--- src/rtl/apb_master_driver_engine.sv ---
`default_nettype none
// ============================================================================
//  Module      : apb_master_driver_engine
//  Description : Parametrised APB master. Commands are buffered in a FIFO.
//                Each command runs SETUP then ACCESS (with wait states) and
//                returns exactly one response through a valid/ready port.
//                Optional macro MASTER_DRV_TIMEOUT_EN adds an ACCESS-phase
//                timeout that aborts a stalled transfer.
//  Revision    : 1.0 - initial release
// ============================================================================
module apb_master_driver_engine #(
    parameter int ADDR_W     = 32,
    parameter int DATA_W     = 32,
    parameter int NUM_SLAVES = 4,
    parameter int FIFO_DEPTH = 4,
    parameter int TIMEOUT    = 16
) (
    input  logic                    pclk,
    input  logic                    preset,
    input  logic                    cmd_valid,
    output logic                    cmd_ready,
    input  logic                    cmd_write,
    input  logic [ADDR_W-1:0]       cmd_addr,
    input  logic [DATA_W-1:0]       cmd_wdata,
    input  logic [DATA_W/8-1:0]     cmd_strb,
    output logic [NUM_SLAVES-1:0]   psel,
    output logic                    penable,
    output logic                    pwrite,
    output logic [ADDR_W-1:0]       paddr,
    output logic [DATA_W-1:0]       pwdata,
    output logic [DATA_W/8-1:0]     pstrb,
    input  logic                    pready,
    input  logic [DATA_W-1:0]       prdata,
    input  logic                    pslverr,
    output logic                    rsp_valid,
    input  logic                    rsp_ready,
    output logic [DATA_W-1:0]       rsp_rdata,
    output logic                    rsp_err,
    output logic                    rsp_timeout
);

    localparam int STRB_W = DATA_W / 8;
    localparam int SEL_W  = (NUM_SLAVES > 1) ? $clog2(NUM_SLAVES) : 1;
    localparam int PTR_W  = $clog2(FIFO_DEPTH);
    localparam int CNT_W  = PTR_W + 1;
`ifdef MASTER_DRV_TIMEOUT_EN
    localparam int TO_W   = $clog2(TIMEOUT + 1);
`endif

    // Reject parameter sets the FIFO pointers and strobe math cannot support
    generate
        if ((DATA_W % 8 != 0) || (FIFO_DEPTH < 2) ||
            ((FIFO_DEPTH & (FIFO_DEPTH - 1)) != 0) ||
            (NUM_SLAVES < 1) || (TIMEOUT < 1)) begin : g_param_check
            $error("apb_master_driver_engine: illegal parameter set");
        end
    endgenerate

    typedef enum logic [1:0] {
        S_IDLE   = 2'd0,
        S_SETUP  = 2'd1,
        S_ACCESS = 2'd2,
        S_RESP   = 2'd3
    } state_t;

    state_t                 state_q;

    // Command FIFO storage and bookkeeping
    logic [ADDR_W-1:0]      fifo_addr_q  [FIFO_DEPTH];
    logic [DATA_W-1:0]      fifo_wdata_q [FIFO_DEPTH];
    logic [STRB_W-1:0]      fifo_strb_q  [FIFO_DEPTH];
    logic                   fifo_write_q [FIFO_DEPTH];
    logic [PTR_W-1:0]       wr_ptr_q;
    logic [PTR_W-1:0]       rd_ptr_q;
    logic [CNT_W-1:0]       count_q;
    logic [CNT_W-1:0]       count_d;
    logic                   cmd_ready_q;
    logic                   cmd_ready_d;

    // Registered bus and response outputs
    logic [NUM_SLAVES-1:0]  psel_q;
    logic                   penable_q;
    logic                   pwrite_q;
    logic [ADDR_W-1:0]      paddr_q;
    logic [DATA_W-1:0]      pwdata_q;
    logic [STRB_W-1:0]      pstrb_q;
    logic                   bad_q;
    logic                   rsp_valid_q;
    logic [DATA_W-1:0]      rsp_rdata_q;
    logic                   rsp_err_q;
`ifdef MASTER_DRV_TIMEOUT_EN
    logic [TO_W-1:0]        tmo_cnt_q;
    logic                   rsp_timeout_q;
`endif

    // Combinational helpers
    logic                   w_push;
    logic                   w_pop;
    logic                   w_empty;
    logic [ADDR_W-1:0]      w_head_addr;
    logic [DATA_W-1:0]      w_head_wdata;
    logic [STRB_W-1:0]      w_head_strb;
    logic                   w_head_write;
    logic [SEL_W-1:0]       w_idx;
    logic [NUM_SLAVES-1:0]  w_psel_dec;
    logic                   w_idx_ok;
    logic                   w_tmo_hit;
    logic                   w_acc_done;
    logic                   w_rsp_err;
    logic [DATA_W-1:0]      w_rsp_rdata;

    // FIFO control: push on handshake, pop whenever the FSM starts a transfer
    always_comb begin
        w_head_addr  = fifo_addr_q[rd_ptr_q];
        w_head_wdata = fifo_wdata_q[rd_ptr_q];
        w_head_strb  = fifo_strb_q[rd_ptr_q];
        w_head_write = fifo_write_q[rd_ptr_q];
        w_empty      = (count_q == '0);
        w_push       = cmd_valid && cmd_ready_q;
        w_pop        = !w_empty &&
                       ((state_q == S_IDLE) || ((state_q == S_RESP) && rsp_ready));
        count_d      = count_q + CNT_W'(w_push) - CNT_W'(w_pop);
        // Push is impossible while full, so a slot freed by a pop shows up next cycle
        cmd_ready_d  = (count_d != CNT_W'(FIFO_DEPTH));
    end

    // Slave select decode from the top address bits of the FIFO head
    always_comb begin
        w_idx = '0;
        if (NUM_SLAVES > 1) begin
            w_idx = w_head_addr[ADDR_W-1 -: SEL_W];
        end
        w_psel_dec = '0;
        for (int i = 0; i < NUM_SLAVES; i++) begin
            w_psel_dec[i] = (int'(w_idx) == i);
        end
        w_idx_ok = |w_psel_dec;
    end

    // ACCESS-phase completion: slave ready, unmapped slave, or timeout abort
    always_comb begin
        w_tmo_hit = 1'b0;
`ifdef MASTER_DRV_TIMEOUT_EN
        w_tmo_hit = !bad_q && !pready && (tmo_cnt_q == TO_W'(TIMEOUT - 1));
`endif
        w_acc_done  = bad_q || pready || w_tmo_hit;
        w_rsp_err   = bad_q || w_tmo_hit || pslverr;
        w_rsp_rdata = (bad_q || w_tmo_hit || pwrite_q) ? '0 : prdata;
    end

    // FIFO storage write; contents need no reset since the pointers gate reads
    always_ff @(posedge pclk) begin
        if (w_push) begin
            fifo_addr_q[wr_ptr_q]  <= cmd_addr;
            fifo_wdata_q[wr_ptr_q] <= cmd_wdata;
            fifo_strb_q[wr_ptr_q]  <= cmd_strb;
            fifo_write_q[wr_ptr_q] <= cmd_write;
        end
    end

    // Transfer FSM with FIFO pointers and registered bus/response outputs
    always_ff @(posedge pclk) begin
        if (preset) begin
            state_q     <= S_IDLE;
            wr_ptr_q    <= '0;
            rd_ptr_q    <= '0;
            count_q     <= '0;
            cmd_ready_q <= 1'b1;
            psel_q      <= '0;
            penable_q   <= 1'b0;
            pwrite_q    <= 1'b0;
            paddr_q     <= '0;
            pwdata_q    <= '0;
            pstrb_q     <= '0;
            bad_q       <= 1'b0;
            rsp_valid_q <= 1'b0;
            rsp_rdata_q <= '0;
            rsp_err_q   <= 1'b0;
`ifdef MASTER_DRV_TIMEOUT_EN
            tmo_cnt_q     <= '0;
            rsp_timeout_q <= 1'b0;
`endif
        end else begin
            count_q     <= count_d;
            cmd_ready_q <= cmd_ready_d;
            if (w_push) begin
                wr_ptr_q <= wr_ptr_q + PTR_W'(1);
            end
            if (w_pop) begin
                rd_ptr_q <= rd_ptr_q + PTR_W'(1);
            end

            case (state_q)
                S_IDLE: begin
                    state_q <= S_IDLE;
                end
                S_SETUP: begin
                    penable_q <= 1'b1;
                    state_q   <= S_ACCESS;
                end
                S_ACCESS: begin
                    if (w_acc_done) begin
                        psel_q      <= '0;
                        penable_q   <= 1'b0;
                        rsp_valid_q <= 1'b1;
                        rsp_rdata_q <= w_rsp_rdata;
                        rsp_err_q   <= w_rsp_err;
                        state_q     <= S_RESP;
`ifdef MASTER_DRV_TIMEOUT_EN
                        rsp_timeout_q <= w_tmo_hit;
`endif
                    end else begin
`ifdef MASTER_DRV_TIMEOUT_EN
                        tmo_cnt_q <= tmo_cnt_q + TO_W'(1);
`endif
                    end
                end
                S_RESP: begin
                    if (rsp_ready) begin
                        rsp_valid_q <= 1'b0;
                        state_q     <= S_IDLE;
                    end
                end
                default: begin
                    state_q <= S_IDLE;
                end
            endcase

            // Starting a transfer (from IDLE or straight out of RESP) loads the bus
            if (w_pop) begin
                psel_q    <= w_psel_dec;
                penable_q <= 1'b0;
                pwrite_q  <= w_head_write;
                paddr_q   <= w_head_addr;
                pwdata_q  <= w_head_wdata;
                pstrb_q   <= w_head_write ? w_head_strb : '0;
                bad_q     <= !w_idx_ok;
                state_q   <= S_SETUP;
`ifdef MASTER_DRV_TIMEOUT_EN
                tmo_cnt_q <= '0;
`endif
            end
        end
    end

    assign cmd_ready = cmd_ready_q;
    assign psel      = psel_q;
    assign penable   = penable_q;
    assign pwrite    = pwrite_q;
    assign paddr     = paddr_q;
    assign pwdata    = pwdata_q;
    assign pstrb     = pstrb_q;
    assign rsp_valid = rsp_valid_q;
    assign rsp_rdata = rsp_rdata_q;
    assign rsp_err   = rsp_err_q;
`ifdef MASTER_DRV_TIMEOUT_EN
    assign rsp_timeout = rsp_timeout_q;
`else
    assign rsp_timeout = 1'b0;
`endif

endmodule
`default_nettype wire

--- config.mk ---
export PLATFORM = ihp-sg13g2
export DESIGN_NAME = apb_master_driver_engine
export DESIGN_NICKNAME = d
export VERILOG_FILES = /design/src/rtl/apb_master_driver_engine.sv
export SDC_FILE = /design/constraint.sdc
export NUM_CORES = 1
export LEC_CHECK = 0
export ABC_AREA = 1
export BUFFER_PORTS_ARGS = -buffer_cell sg13g2_buf_4
export CAP_MARGIN = 20
export CORE_UTILIZATION = 58
export CTS_BUF_LIST = sg13g2_buf_16
export DETAILED_ROUTE_END_ITERATION = 12
export PLACE_DENSITY = 0.82
export SYNTH_ARGS = -nofsm -noshare
export SYNTH_HDL_FRONTEND = slang
export SYNTH_SLANG_ARGS = --single-unit
--- constraint.sdc ---
create_clock -name pclk -period 1.3 [get_ports pclk]
set_input_delay 0.195 -clock pclk [delete_from_list [all_inputs] [get_ports pclk]]
set_output_delay 0.195 -clock pclk [all_outputs]
set_load 0.01 [all_outputs]
# Word-level counts from Yosys, hierarchy flattened
# Memory sizes are Yosys's and may differ from the RTL's. A register that Yosys moved wholly into a read port is not among the register bits.
# Cells that the tools add are included.
word_totals:
  register_bits: 87
  ramBits: 276
  input_bits: 107
  memories: 4
memory_table:
  columns: ["name", "words", "word_bits", "read_ports", "rd_clocked_by_memory_dff", "wr", "line", "rtl"]
  rows:
  - ["fifo_addr_q", 4, 32, 1, 1, 1, "69", "logic [ADDR_W-1:0] fifo_addr_q [FIFO_DEPTH];"]
  - ["fifo_wdata_q", 4, 32, 1, 1, 1, "70", "logic [DATA_W-1:0] fifo_wdata_q [FIFO_DEPTH];"]
  - ["fifo_strb_q", 4, 4, 1, 1, 1, "71", "logic [STRB_W-1:0] fifo_strb_q [FIFO_DEPTH];"]
  - ["fifo_write_q", 4, 1, 1, 1, 1, "72", "logic fifo_write_q [FIFO_DEPTH];"]
op_classes:
  n_addsub: 4
  n_eq_ne: 11
  muxes: 22
  reduce_logical: 24
ops:
  columns: ["op", "n"]
  rows:
  - ["2-to-1 mux 32 bit", 1]
  - ["2-to-1 mux 2 bit", 8]
  - ["2-to-1 mux 4 bit", 4]
  - ["AND reduction 2 bit", 5]
  - ["inequality test 3 bit, second input constant", 3]
  - ["equality test 2 bit, second input constant", 4]
  - ["case mux 2 bit (4 select lines)", 1]
  - ["nonzero test 2 bit", 4]
  - ["2-to-1 mux 1 bit", 6]
  - ["adder 2 x 1 -> 2 bit, second input constant", 2]
  - ["equality test 2 x 1 -> 1 bit, second input constant", 2]
  - ["zero test 2 bit", 2]
  - ["logical OR 1 bit", 4]
  - ["inequality test 2 bit, second input constant", 2]
  - ["case mux 1 bit (2 select lines)", 2]
  - ["OR reduction 4 bit", 1]
  - ["adder 3 x 1 -> 3 bit", 1]
  - ["logical AND 1 bit", 3]
  - ["zero test 3 bit", 1]
  - ["AND reduction 3 bit", 1]
  - ["subtractor 3 x 1 -> 3 bit", 1]
  - ["zero test 1 bit", 2]
  - ["OR reduction 2 bit", 1]

# Longest topological paths before layout
# Gate-level depths: netlist of run 1.
logic_depth:
  word_depth: 6
  ltp_mapped: 12

# Worst setup path before layout of run 1
# No wires, ideal clock.
synth_path:
  path_type: "reg-to-reg"
  from: "register state_q[0]"
  to: "register cmd_ready_q (netlist: cmd_ready)"
  setup_time_ns: 0.127
  arrival_time_ns: 0.980
  setup_slack_ns: 0.194
  stages_incl_launch_ff: 10
  synth_period_minus_slack_ns: 1.106
  cell_sequence: "dfrbpq_1 buf_8 xnor2_1 nand3_1 buf_4 xnor2_1 nor2_2 nand2b_1 nor2b_2 nand3_1"
synth_via:
  elab_chain_cells: 6
  elab_cells_between_ends: 7
synth_rtl:
  columns: ["element", "line", "rtl"]
  rows:
  - ["start: declaration", "66", "state_t state_q;"]
  - ["start signal: assignment", "164", "state_q <= S_IDLE;"]
  - ["start signal: assignment", "195", "state_q <= S_IDLE;"]
  - ["start signal: assignment", "199", "state_q <= S_ACCESS;"]
  - ["equality test 2 bit", "121", "((state_q == S_IDLE) || ((state_q == S_RESP) && rsp_ready));"]
  - ["logical AND 1 bit", "121", null]
  - ["logical OR 1 bit (*)", "121", null]
  - ["logical AND 1 bit (*)", "120", "w_pop = !w_empty &&"]
  - ["subtractor 3 x 1 -> 3 bit (*)", "122", "count_d = count_q + CNT_W'(w_push) - CNT_W'(w_pop);"]
  - ["inequality test 3 bit (*)", "124", "cmd_ready_d = (count_d != CNT_W'(FIFO_DEPTH));"]
  - ["end signal: assignment", "185", "cmd_ready_q <= cmd_ready_d;"]
  - ["end: declaration", "77", "logic cmd_ready_q;"]
# Every way passes the cells marked *; elsewhere a longest branch is shown, timed or not.
# A chain may end at the register's enable or synchronous reset.

# Worst setup path in the final report of run 1
layout_path:
  from: "register state_q[1]"
  to: "register pwdata_q[21] (netlist: pwdata[21]) (read register of fifo_wdata_q)"
layout_via:
  elab_chain_cells: 4
  elab_cells_between_ends: 5
layout_rtl:
  columns: ["element", "line", "rtl"]
  rows:
  - ["equality test 2 bit", "121", null]
  - ["logical AND 1 bit", "121", null]
  - ["logical OR 1 bit (*)", "121", null]
  - ["logical AND 1 bit (*)", "120", null]
  - ["end: declaration", "85", "logic [DATA_W-1:0] pwdata_q;"]
# Marked as above.

==> run_results.csv, run 1 <==
group,metric,value,unit
timing,relSlewSlack,0.870,
timing,fin_worst_skew,0.00788,ns
placement,place_inst,2612,
timing,hold_viol_final,0,
detailed_routing,wire_per_inst,23.4,um
global_route,grt_antenna_before_repair,0,
timing,drv_fanout,0,
die,core,53600,sq um
setup_path,cpLargestDelayFamily,"buffers and inverters",
setup_path,critPathCaptureType,"flip-flop",
power,clkPwrFrac,0.225,
clocking,cts_max_path_buffers,3,
logic_synthesis,ys_types,26,
global_route,grt-ovfl-total,0,
placement,hpwl,48.6,mm
setup_path,slowest_delay,0.19,ns
global_route,grt_pass1_vias,14800,
logic_synthesis,yosys_warnings,1,
logic_synthesis,synth_flop_cell,"dfrbpq_1",
die,fp.dieH,268,um
timing,drv_slew,0,
timing,fmax,805,MHz
clocking,clkLatencyLatePin,0.28,ns
clocking,cts_tree,"done",
logic_synthesis,ys_ff_latch,396,
global_route,grt_first_pass_wirelength,98.8,mm
detailed_routing,wl_metal4,2.38,mm
detailed_routing,vias_per_cell,5.52,
setup_path,crit_chain,"xnor2_1 > nand3_1 > buf_1 > inv_2 > nor2_2 > inv_2 > buf_4 > buf_1 > o21ai_1",
placement,dp_slack,0.0201,ns
cells_and_area,fin_nets,2783,
die,tap_cells,0,
die,die_w,268,um
detailed_routing,firstDrtPassIters,5,
die,start_util,0.588,
clocking,cts_root_buffer,"buf_16",
logic_synthesis,yosys.area.top_type,"dfrbpq_1",
clocking,cts.sinks,396,
timing,setup_slack,0.0573,ns
clocking,hold_buffers,0,
placement,io_buffers,215,
detailed_routing,drcViolationCount,0,
detailed_routing,num_vias,14800,
power,leakage,1060,nW
global_route,grt_max_degree,9,
setup_path,cp_max_fo,8,
placement,place.gp.congestion,0.526,
detailed_routing,wl_metal3,25.5,mm
clocking,numCtsBuffers,59,
worst_hold_path,hold_path.class,"input port to flip-flop",
global_route,grt.total_usage,0.113,
power,p_int,36.2,mW
logic_synthesis,synth.avg_cell_area,16.6,sq um
timing,period_needed,1.24,ns
timing,setup_violations,0,
power,p_sw_frac,0.247,
cells_and_area,diodes,0,
setup_path,crit_buf_inv,5,
cells_and_area,syn_to_final_growth,32.0,%
job,maxCapViolCount,0,
die,die_area,71900,sq um
logic_synthesis,seq_area_frac_synth,0.616,
logic_synthesis,synthesis.instances,1896,
logic_synthesis,synth_top_area_frac,0.616,
timing,tightest_slew,0.326,ns
cells_and_area,final_cells,2681,
setup_path,start_kind,"flip-flop",
detailed_routing,metal2_length,34.9,mm
logic_synthesis,netlist_area,31500,sq um
detailed_routing,drt_iter0_drc,835,
clocking,path_clk_slew,0.03,ns
detailed_routing,ant_nets,0,
cells_and_area,drive_gt1_frac,0.138,
power,switchingPower,11.9,mW
die,placementRows,61,
setup_path,crit_type,"flip-flop to flip-flop",
setup_path,cp.arrival,1.39,ns
detailed_routing,drt_wl_total,62.8,mm
clocking,cts_max_level,3,
die,io_pins,217,
setup_path,crit_path_top_delay_cell,"dfrbpq_2",
power,pwr-share-comb,0.231,
outcome,outcome,"finished clean",
power,power_density,1160,nW/um^2
setup_path,critPathRequiredTime,1.45,ns
logic_synthesis,synthTopCellsByArea,"dfrbpq_1, nand2_1, o21ai_1",
timing,fin_crit_sh,0.956,
power,vdd_drop_max,0.0257,V
power,p_seq_frac,0.544,
[placed cells by master, fill, tap and decap left out, types with 3 or more instances in the layout]
master      n
a21oi_1   245
a22oi_1    71
buf_1     174
buf_16     65
buf_2      41
buf_4     236
buf_8      13
dfrbpq_1  394
inv_1     155
inv_2       3
nand2_1   419
nand2_2     4
nand3_1     7
nor2_1    116
nor2_2      3
nor3_1     38
o21ai_1   284
tiehi     396
[area by class of cell]
class | count | area, sq um
multi-input cells | 1200 | 10100
flip-flops and latches | 396 | 19400
fillers | 2190 | 12000
clock buffers | 65 | 2950
repair buffers | 464 | 5370
clock inverters | 1 | 10.9
tie cells | 397 | 2880
inverters | 158 | 865
[per-stage QoR]
stage / util / setup TNS (ns) / hold slack, ns / cell area (sq um) / power [mW]
finish: 0.776 / 0 / 0.0923 / 41600 / 48.2
global placement: 0.720 / 0 / 0.277 / 38600 / 36.5
detailed placement: 0.720 / 0 / 0.281 / 38600 / 37.2
global route: 0.776 / -0.0592 / 0.0599 / 41600 / 50.3
floorplan: - / 0 / 0.268 / 34400 / 32.1
CTS: 0.775 / 0 / 0.0557 / 41500 / 48.1
[cell families after synthesis]
| kind of cell | after synthesis | synth area share |
|---|---|---|
| AOI/OAI and AO/OA | 601 | 0.177 |
| xor gates and xnor gates | 4 | 0.00184 |
| buffers and inverters | 298 | 0.0632 |
| DFF | 396 | 0.616 |
| muxes | 1 | 0.000576 |
| other | 2 | 0.000461 |
| and+or+nand+nor | 594 | 0.141 |
[path summary, 6_finish.rpt]
| kind | start | end | slack, ns | cells past startpoint |
|---|---|---|---|---|
| max | state_q[1] | pwdata[21] | 0.06 | 9 |
| min | cmd_addr[31] | fifo_addr_q[3][31] | 0.09 | 3 |
| max reg2reg | state_q[1] | pwdata[21] | 0.06 | 9 |
| min reg2reg | fifo_wdata_q[2][0] | fifo_wdata_q[2][0] | 0.29 | 2 |
[metal layers]
layer	vias up	part of all wire	GRT usage
Metal4	12	0.038	0.00359
Metal3	356	0.41	0.164
Metal2	6696	0.56	0.298
Metal1	7747	-	-
Metal5	-	0.00059	0
[synth_stat cells, drive strengths merged, types with 2 or more instances]
| library cell | count |
|---|---|
| nand2 | 423 |
| dfrbpq | 396 |
| o21ai | 284 |
| a21oi | 245 |
| inv | 158 |
| buf | 140 |
| nor2 | 119 |
| a22oi | 71 |
| nor3 | 38 |
| nand3 | 7 |
| nor2b | 4 |
| nand2b | 2 |
| xnor2 | 2 |
| xor2 | 2 |
[power by group through the flow]
stage                     clock network (mW)  registers, mW  logic [mW]
after CTS                               10.9           26.2        11.0
after detailed placement                   0           26.3        10.9
after global placement                     0           26.1        10.4
final                                   10.8           26.2        11.1
after global routing                    11.3           26.6        12.4
after floorplan                            0           25.9        6.26
[state kept, by name (all words and copies together) (netlist names), 16 cells and up, named ones only]
name / flops
paddr: 32
fifo_addr_q: 128
rsp_rdata: 32
pwdata: 32
fifo_wdata_q: 128
fifo_strb_q: 16
[worst reg2reg max path, stage by stage, from the launching register on]
cell and delay (ns):
dfrbpq_2 0.19, xnor2_1 0.10, nand3_1 0.14, buf_1 0.11, inv_2 0.06, nor2_2 0.05
inv_2 0.06, buf_4 0.15, buf_1 0.17, o21ai_1 0.09
[timing repair]
action	in CTS	in global routing
setup buffers	0	3
setup endpoints to repair	0	80
gates resized for setup	0	17
Note: power is estimated with default switching activity, not from simulation.
==> inputs of run 2 (changes only) <==
--- a/config.mk
+++ b/config.mk
@@ -5,13 +5,11 @@
 export SDC_FILE = /design/constraint.sdc
 export NUM_CORES = 1
 export LEC_CHECK = 0
-export ABC_AREA = 1
 export BUFFER_PORTS_ARGS = -buffer_cell sg13g2_buf_4
 export CAP_MARGIN = 20
-export CORE_UTILIZATION = 58
+export CORE_UTILIZATION = 30
 export CTS_BUF_LIST = sg13g2_buf_16
 export DETAILED_ROUTE_END_ITERATION = 12
-export PLACE_DENSITY = 0.82
 export SYNTH_ARGS = -nofsm -noshare
 export SYNTH_HDL_FRONTEND = slang
 export SYNTH_SLANG_ARGS = --single-unit
==> run_results.csv, run 2 <==
group,metric,value,unit
outcome,outcome,"finished clean",
detailed_routing,firstDrtPassIters,4,
logic_synthesis,synthTopCellsByArea,"dfrbpq_1, mux2_1, mux4_1",
die,placementRows,87,
die,core,109000,sq um
logic_synthesis,seq_area_frac_synth,0.590,
placement,place.gp.congestion,0.495,
logic_synthesis,synth_flop_cell,"dfrbpq_1",
clocking,cts_root_buffer,"buf_16",
clocking,cts_max_level,3,
die,start_util,0.303,
detailed_routing,drt_iter0_drc,373,
setup_path,crit_path_top_delay_cell,"dfrbpq_1",
worst_hold_path,hold_path_depth,3,
clocking,numCtsBuffers,59,
logic_synthesis,synth.avg_cell_area,26.8,sq um
global_route,grt_max_degree,9,
clocking,path_clk_slew,0.03,ns
power,power_density,891,nW/um^2
placement,hpwl,47.6,mm
setup_path,cp_max_fo,8,
placement,dp_slack,0.0548,ns
clocking,cts_tree,"done",
timing,fmax,860,MHz
detailed_routing,wire_per_inst,31.1,um
timing,whs,0.0881,ns
cells_and_area,fin_nets,2068,
timing,hold_viol_final,0,
setup_path,path_depth,6,
setup_path,crit_chain,"nand3_1 > a21o_2 > buf_8 > buf_2 > nand2_2 > a21oi_2",
setup_path,critPathRequiredTime,1.46,ns
clocking,cts_max_path_buffers,3,
timing,relSlewSlack,0.896,
power,leakage,4490,nW
setup_path,start_kind,"flip-flop",
detailed_routing,vias_per_cell,5.45,
timing,fin_crit_sh,0.895,
logic_synthesis,synth_most_common_cell,"dfrbpq_1",
die,die_w,366,um
setup_path,worstReg2RegStart,"state_q[0]",
setup_path,cpLargestDelayFamily,"compound AO/OA/AOI/OAI gates",
detailed_routing,wl_metal3,29.1,mm
setup_path,slowest_delay,0.23,ns
global_route,grt.total_usage,0.0595,
detailed_routing,drt_wl_total,61.2,mm
timing,setup_violations,0,
cells_and_area,diodes,0,
timing,period_needed,1.16,ns
logic_synthesis,yosys_warnings,1,
setup_path,r2r.worst_path.cells,6,
global_route,grt_pass1_vias,12200,
setup_path,critPathCaptureType,"flip-flop",
die,die_area,134000,sq um
timing,drv_fanout,0,
cells_and_area,syn_to_final_growth,27.7,%
clocking,clkLatencyLatePin,0.29,ns
detailed_routing,metal2_length,32.0,mm
cells_and_area,layout_common_cells,"dfrbpq_1, tiehi, mux2_1, buf_4, nand2_1",
logic_synthesis,ys_ff_latch,396,
setup_path,cp.arrival,1.32,ns
job,maxCapViolCount,0,
worst_hold_path,hold_path.class,"input port to flip-flop",
logic_synthesis,yosys.area.top_type,"dfrbpq_1",
cells_and_area,reg.largest.list,"fifo_addr_q: 128 flops, fifo_wdata_q: 128 flops",
clocking,cts.sinks,396,
setup_path,timing.critical_path.from,"state_q[0]",
die,tap_cells,0,
die,fp.dieH,366,um
global_route,grt_first_pass_wirelength,92.3,mm
timing,rsz0062_at_grt,"no",
timing,tns,0,ns
detailed_routing,routed.top_layer,"Metal4",
detailed_routing,ant_nets,0,
timing,fin_worst_skew,0.00785,ns
detailed_routing,drcViolationCount,0,
power,vdd_drop_max,0.0121,V
logic_synthesis,netlist_area,32900,sq um
die,io_pins,217,
timing,drv_slew,0,
setup_path,crit_type,"flip-flop to flip-flop",
timing,setup_slack,0.137,ns
worst_hold_path,hp-start,"pslverr",
logic_synthesis,synth_top_area_frac,0.590,
cells_and_area,drive_gt1_frac,0.254,
logic_synthesis,ys_types,35,
detailed_routing,wl_metal4,124,um
timing,tightest_slew,0.262,ns
placement,io_buffers,215,
global_route,grt_antenna_before_repair,0,
logic_synthesis,synthesis.instances,1228,
logic_synthesis,ys_top_cells_by_count,"dfrbpq_1, mux2_1, nand2_1",
cells_and_area,fillers,6466,
global_route,grt-ovfl-total,0,
setup_path,crit_buf_inv,2,
detailed_routing,num_vias,10700,
## run 2: repair_timing
| action | CTS | global route |
|---|---|---|
| gates resized for setup | 0 | 2 |
| endpoints found under the hold margin | 0 | 0 |
| hold buffers | 0 | 0 |
| endpoints found under the setup margin | 0 | 28 |
| setup buffers | 0 | 0 |
## run 2: logic make-up (layout without fill, tap and decap cells)
logic type / count (synthesis) / in the layout / share of synthesized area
flip-flops: 396 / 396 / 0.590
AO/OA/AOI/OAI: 123 / 123 / 0.0449
other: 2 / 397 / 0.000442
XOR/XNOR: 3 / 3 / 0.00133
multiplexers: 348 / 348 / 0.234
AND/OR/NAND/NOR: 252 / 252 / 0.0708
buffers and inverters: 104 / 447 / 0.0579
## run 2: where the power goes
group	switching, mW	internal [mW]
clock	3.70	7.27
sequential	1.08	20.6
combinational	1.73	3.02
## run 2: worst paths after layout
path | end | slack [ns]
setup / recovery | paddr[17] | 0.14
hold / removal | rsp_err | 0.09
hold reg to reg | psel[0] | 0.29
setup reg to reg | paddr[17] | 0.14
## run 2: area by class of cell
| type | count | area (sq um) | share of cell area |
|---|---|---|---|
| Clock buffer | 65 | 2950 | 0.0703 |
| Sequential cell | 396 | 19400 | 0.463 |
| Timing Repair Buffer | 375 | 5120 | 0.122 |
| Tie cell | 397 | 2880 | 0.0687 |
| Clock inverter | 1 | 10.9 | 0.000260 |
| Multi-Input combinational cell | 726 | 11600 | 0.275 |
| Inverter | 6 | 32.7 | 0.000779 |
## run 2: worst reg2reg max path, stage delays in order (launching register included)
cell	delay, ns
dfrbpq_1	0.23
nand3_1	0.17
a21o_2	0.22
buf_8	0.12
buf_2	0.15
nand2_2	0.06
a21oi_2	0.06
## run 2: per-layer routing
layer | GRT usage | vias to the layer above
Metal3 | 0.103 | 34
Metal1 | - | 5853
Metal4 | 0 | 0
Metal5 | 0 | -
Metal2 | 0.137 | 4825
## run 2: stage by stage
stage                     instances   util  total power [mW]  instance area, sq um
after floorplan                1623      -              25.0                 35700
after global placement         1900  0.359              26.4                 39000
after detailed placement       1900  0.359              26.6                 39000
after CTS                      1966  0.386              37.6                 41900
after global routing           1966  0.386              38.6                 41900
final                          1966  0.386              37.4                 41900
==> inputs of run 3 (changes only) <==
--- a/config.mk
+++ b/config.mk
@@ -5,11 +5,12 @@
 export SDC_FILE = /design/constraint.sdc
 export NUM_CORES = 1
 export LEC_CHECK = 0
-export BUFFER_PORTS_ARGS = -buffer_cell sg13g2_buf_4
 export CAP_MARGIN = 20
+export CORE_ASPECT_RATIO = 0.75
 export CORE_UTILIZATION = 30
 export CTS_BUF_LIST = sg13g2_buf_16
 export DETAILED_ROUTE_END_ITERATION = 12
+export DONT_BUFFER_PORTS = 1
 export SYNTH_ARGS = -nofsm -noshare
 export SYNTH_HDL_FRONTEND = slang
 export SYNTH_SLANG_ARGS = --single-unit
==> run_results.csv, run 3 (synthesis results as in run 2) <==
group,metric,value,unit
clocking,path_clk_slew,0.03,ns
setup_path,cp.arrival,1.35,ns
timing,tightest_slew,0.246,ns
detailed_routing,vias_per_cell,5.66,
die,die_w,417,um
cells_and_area,syn_to_final_growth,22.6,%
cells_and_area,reg.largest.list,"fifo_addr_q: 128 flops, fifo_wdata_q: 128 flops",
cells_and_area,final_cells,1840,
setup_path,ff2ff_setup_slack,0.12,ns
timing,fin_worst_skew,0.00680,ns
timing,relSlewSlack,0.902,
detailed_routing,drcViolationCount,0,
worst_hold_path,hp-start,"preset",
setup_path,r2r-end,"fifo_wdata_q[1][21]",
timing,tns,0,ns
detailed_routing,ant_nets,0,
power,finalPower,37.0,mW
timing,hold_viol_final,0,
clocking,cts_max_level,3,
outcome,outcome,"finished clean",
timing,drv_fanout,0,
worst_hold_path,hold_end,"rsp_rdata[26]",
detailed_routing,drt_iter0_drc,316,
setup_path,critPathRequiredTime,1.47,ns
setup_path,r2r.worst_path.cells,6,
cells_and_area,fin_nets,1942,
cells_and_area,diodes,0,
die,tap_cells,0,
power,leakage,4560,nW
placement,io_buffers,0,
placement,postPlaceCellArea,35500,sq um
worst_hold_path,hold_path_depth,1,
worst_hold_path,hold_path.class,"input port to flip-flop",
placement,hpwl,45.7,mm
cells_and_area,fillers,6412,
die,placementRows,75,
job,maxCapViolCount,0,
cells_and_area,layout_commonest_cell,"tiehi",
cells_and_area,drive_gt1_frac,0.149,
setup_path,worstReg2RegStart,"cmd_ready",
setup_path,crit_type,"flip-flop to flip-flop",
clocking,numCtsBuffers,59,
clocking,cts_root_buffer,"buf_16",
timing,rsz0062_at_grt,"no",
detailed_routing,firstDrtPassIters,4,
detailed_routing,drt_wl_total,61.9,mm
clocking,cts_max_path_buffers,3,
die,io_pins,217,
timing,setup_slack,0.118,ns
placement,place.gp.congestion,0.461,
setup_path,start_kind,"flip-flop",
global_route,grt.total_usage,0.0595,
global_route,grt_first_pass_wirelength,92.0,mm
timing,period_needed,1.18,ns
cells_and_area,layout_common_cells,"tiehi, dfrbpq_1, mux2_1, nand2_1, dlygate4sd3_1",
clocking,cts_tree,"done",
placement,dp_slack,-0.00442,ns
placement,place_inst,1664,
die,core,108000,sq um
detailed_routing,num_vias,10400,
timing,whs,0.00237,ns
timing,fin_crit_sh,0.910,
setup_path,cp_max_fo,8,
global_route,grt_antenna_before_repair,0,
timing,drv_slew,0,
global_route,grt_max_degree,100,
power,power_density,919,nW/um^2
die,fp.dieH,322,um
timing,fmax,846,MHz
global_route,grt_pass1_vias,11700,
clocking,cts.sinks,396,
detailed_routing,wire_per_inst,33.6,um
setup_path,critPathCaptureType,"flip-flop",
die,start_util,0.304,
global_route,grt-ovfl-total,0,
cells_and_area,final_util,0.372,
power,vdd_drop_max,0.0190,V
die,die_area,134000,sq um
timing,setup_violations,0,
cells_and_area,final_area,40300,sq um
clocking,clkLatencyLatePin,0.29,ns
## run 3: cell count changes in the layout (fill, tap and decap cells not counted), sizes merged
| cell | before | now |
|---|---|---|
| dlygate4sd3 | 0 | 107 |
| buf | 440 | 207 |
## run 3: report_power, final
group	total (mW)	switching, mW	internal (mW)
logic	4.26	1.50	2.76
registers	21.7	1.16	20.6
clock network	11.0	3.76	7.27
total	37.0	6.42	30.6
## run 3: final cells by class
class	instances	area, sq um	share of cell area
flip-flops and latches	396	19400	0.482
multi-input cells	726	11600	0.287
repair buffers	249	3450	0.0856
clock buffers	65	2950	0.0732
tie cells	397	2880	0.0715
inverters	6	32.7	0.000811
clock inverters	1	10.9	0.000270
## run 3: worst max-delay path by stage
stage / start / end / slack (ns) / cells after the start
detailed placement: cmd_ready / fifo_wdata_q[2][23] / -0.004 / 6
finish: cmd_ready / fifo_wdata_q[1][21] / 0.12 / 6
global placement: cmd_ready / fifo_wdata_q[2][25] / -0.004 / 6
CTS: cmd_ready / fifo_wdata_q[0][20] / 0.01 / 5
floorplan: cmd_ready / fifo_addr_q[1][21] / 0.25 / 8
global route: state_q[1] / pstrb[3] / 0.001 / 8
## run 3: routing by layer
metal	wire length [um]	global-route usage	vias up
Metal2	33600	0.142	4737
Metal1	-	-	5606
Metal5	0	0	-
Metal4	361	0	0
Metal3	27900	0.0998	66
## run 3: worst max-delay path: stages, from the launching register on
cell and delay (ns):
dfrbpq_1 0.21, and2_1 0.14, nand2_2 0.08, nor2_2 0.12, buf_8 0.12, buf_1 0.18, mux2_1 0.21
## run 3: what timing repair did
| action | CTS | global route |
|---|---|---|
| hold buffers | 107 | 0 |
| setup endpoints to repair | 8 | 65 |
| resized for setup | 1 | 5 |
| setup buffers | 0 | 1 |
| endpoints found under the hold margin | 296 | 0 |
| pin swaps | 0 | 1 |
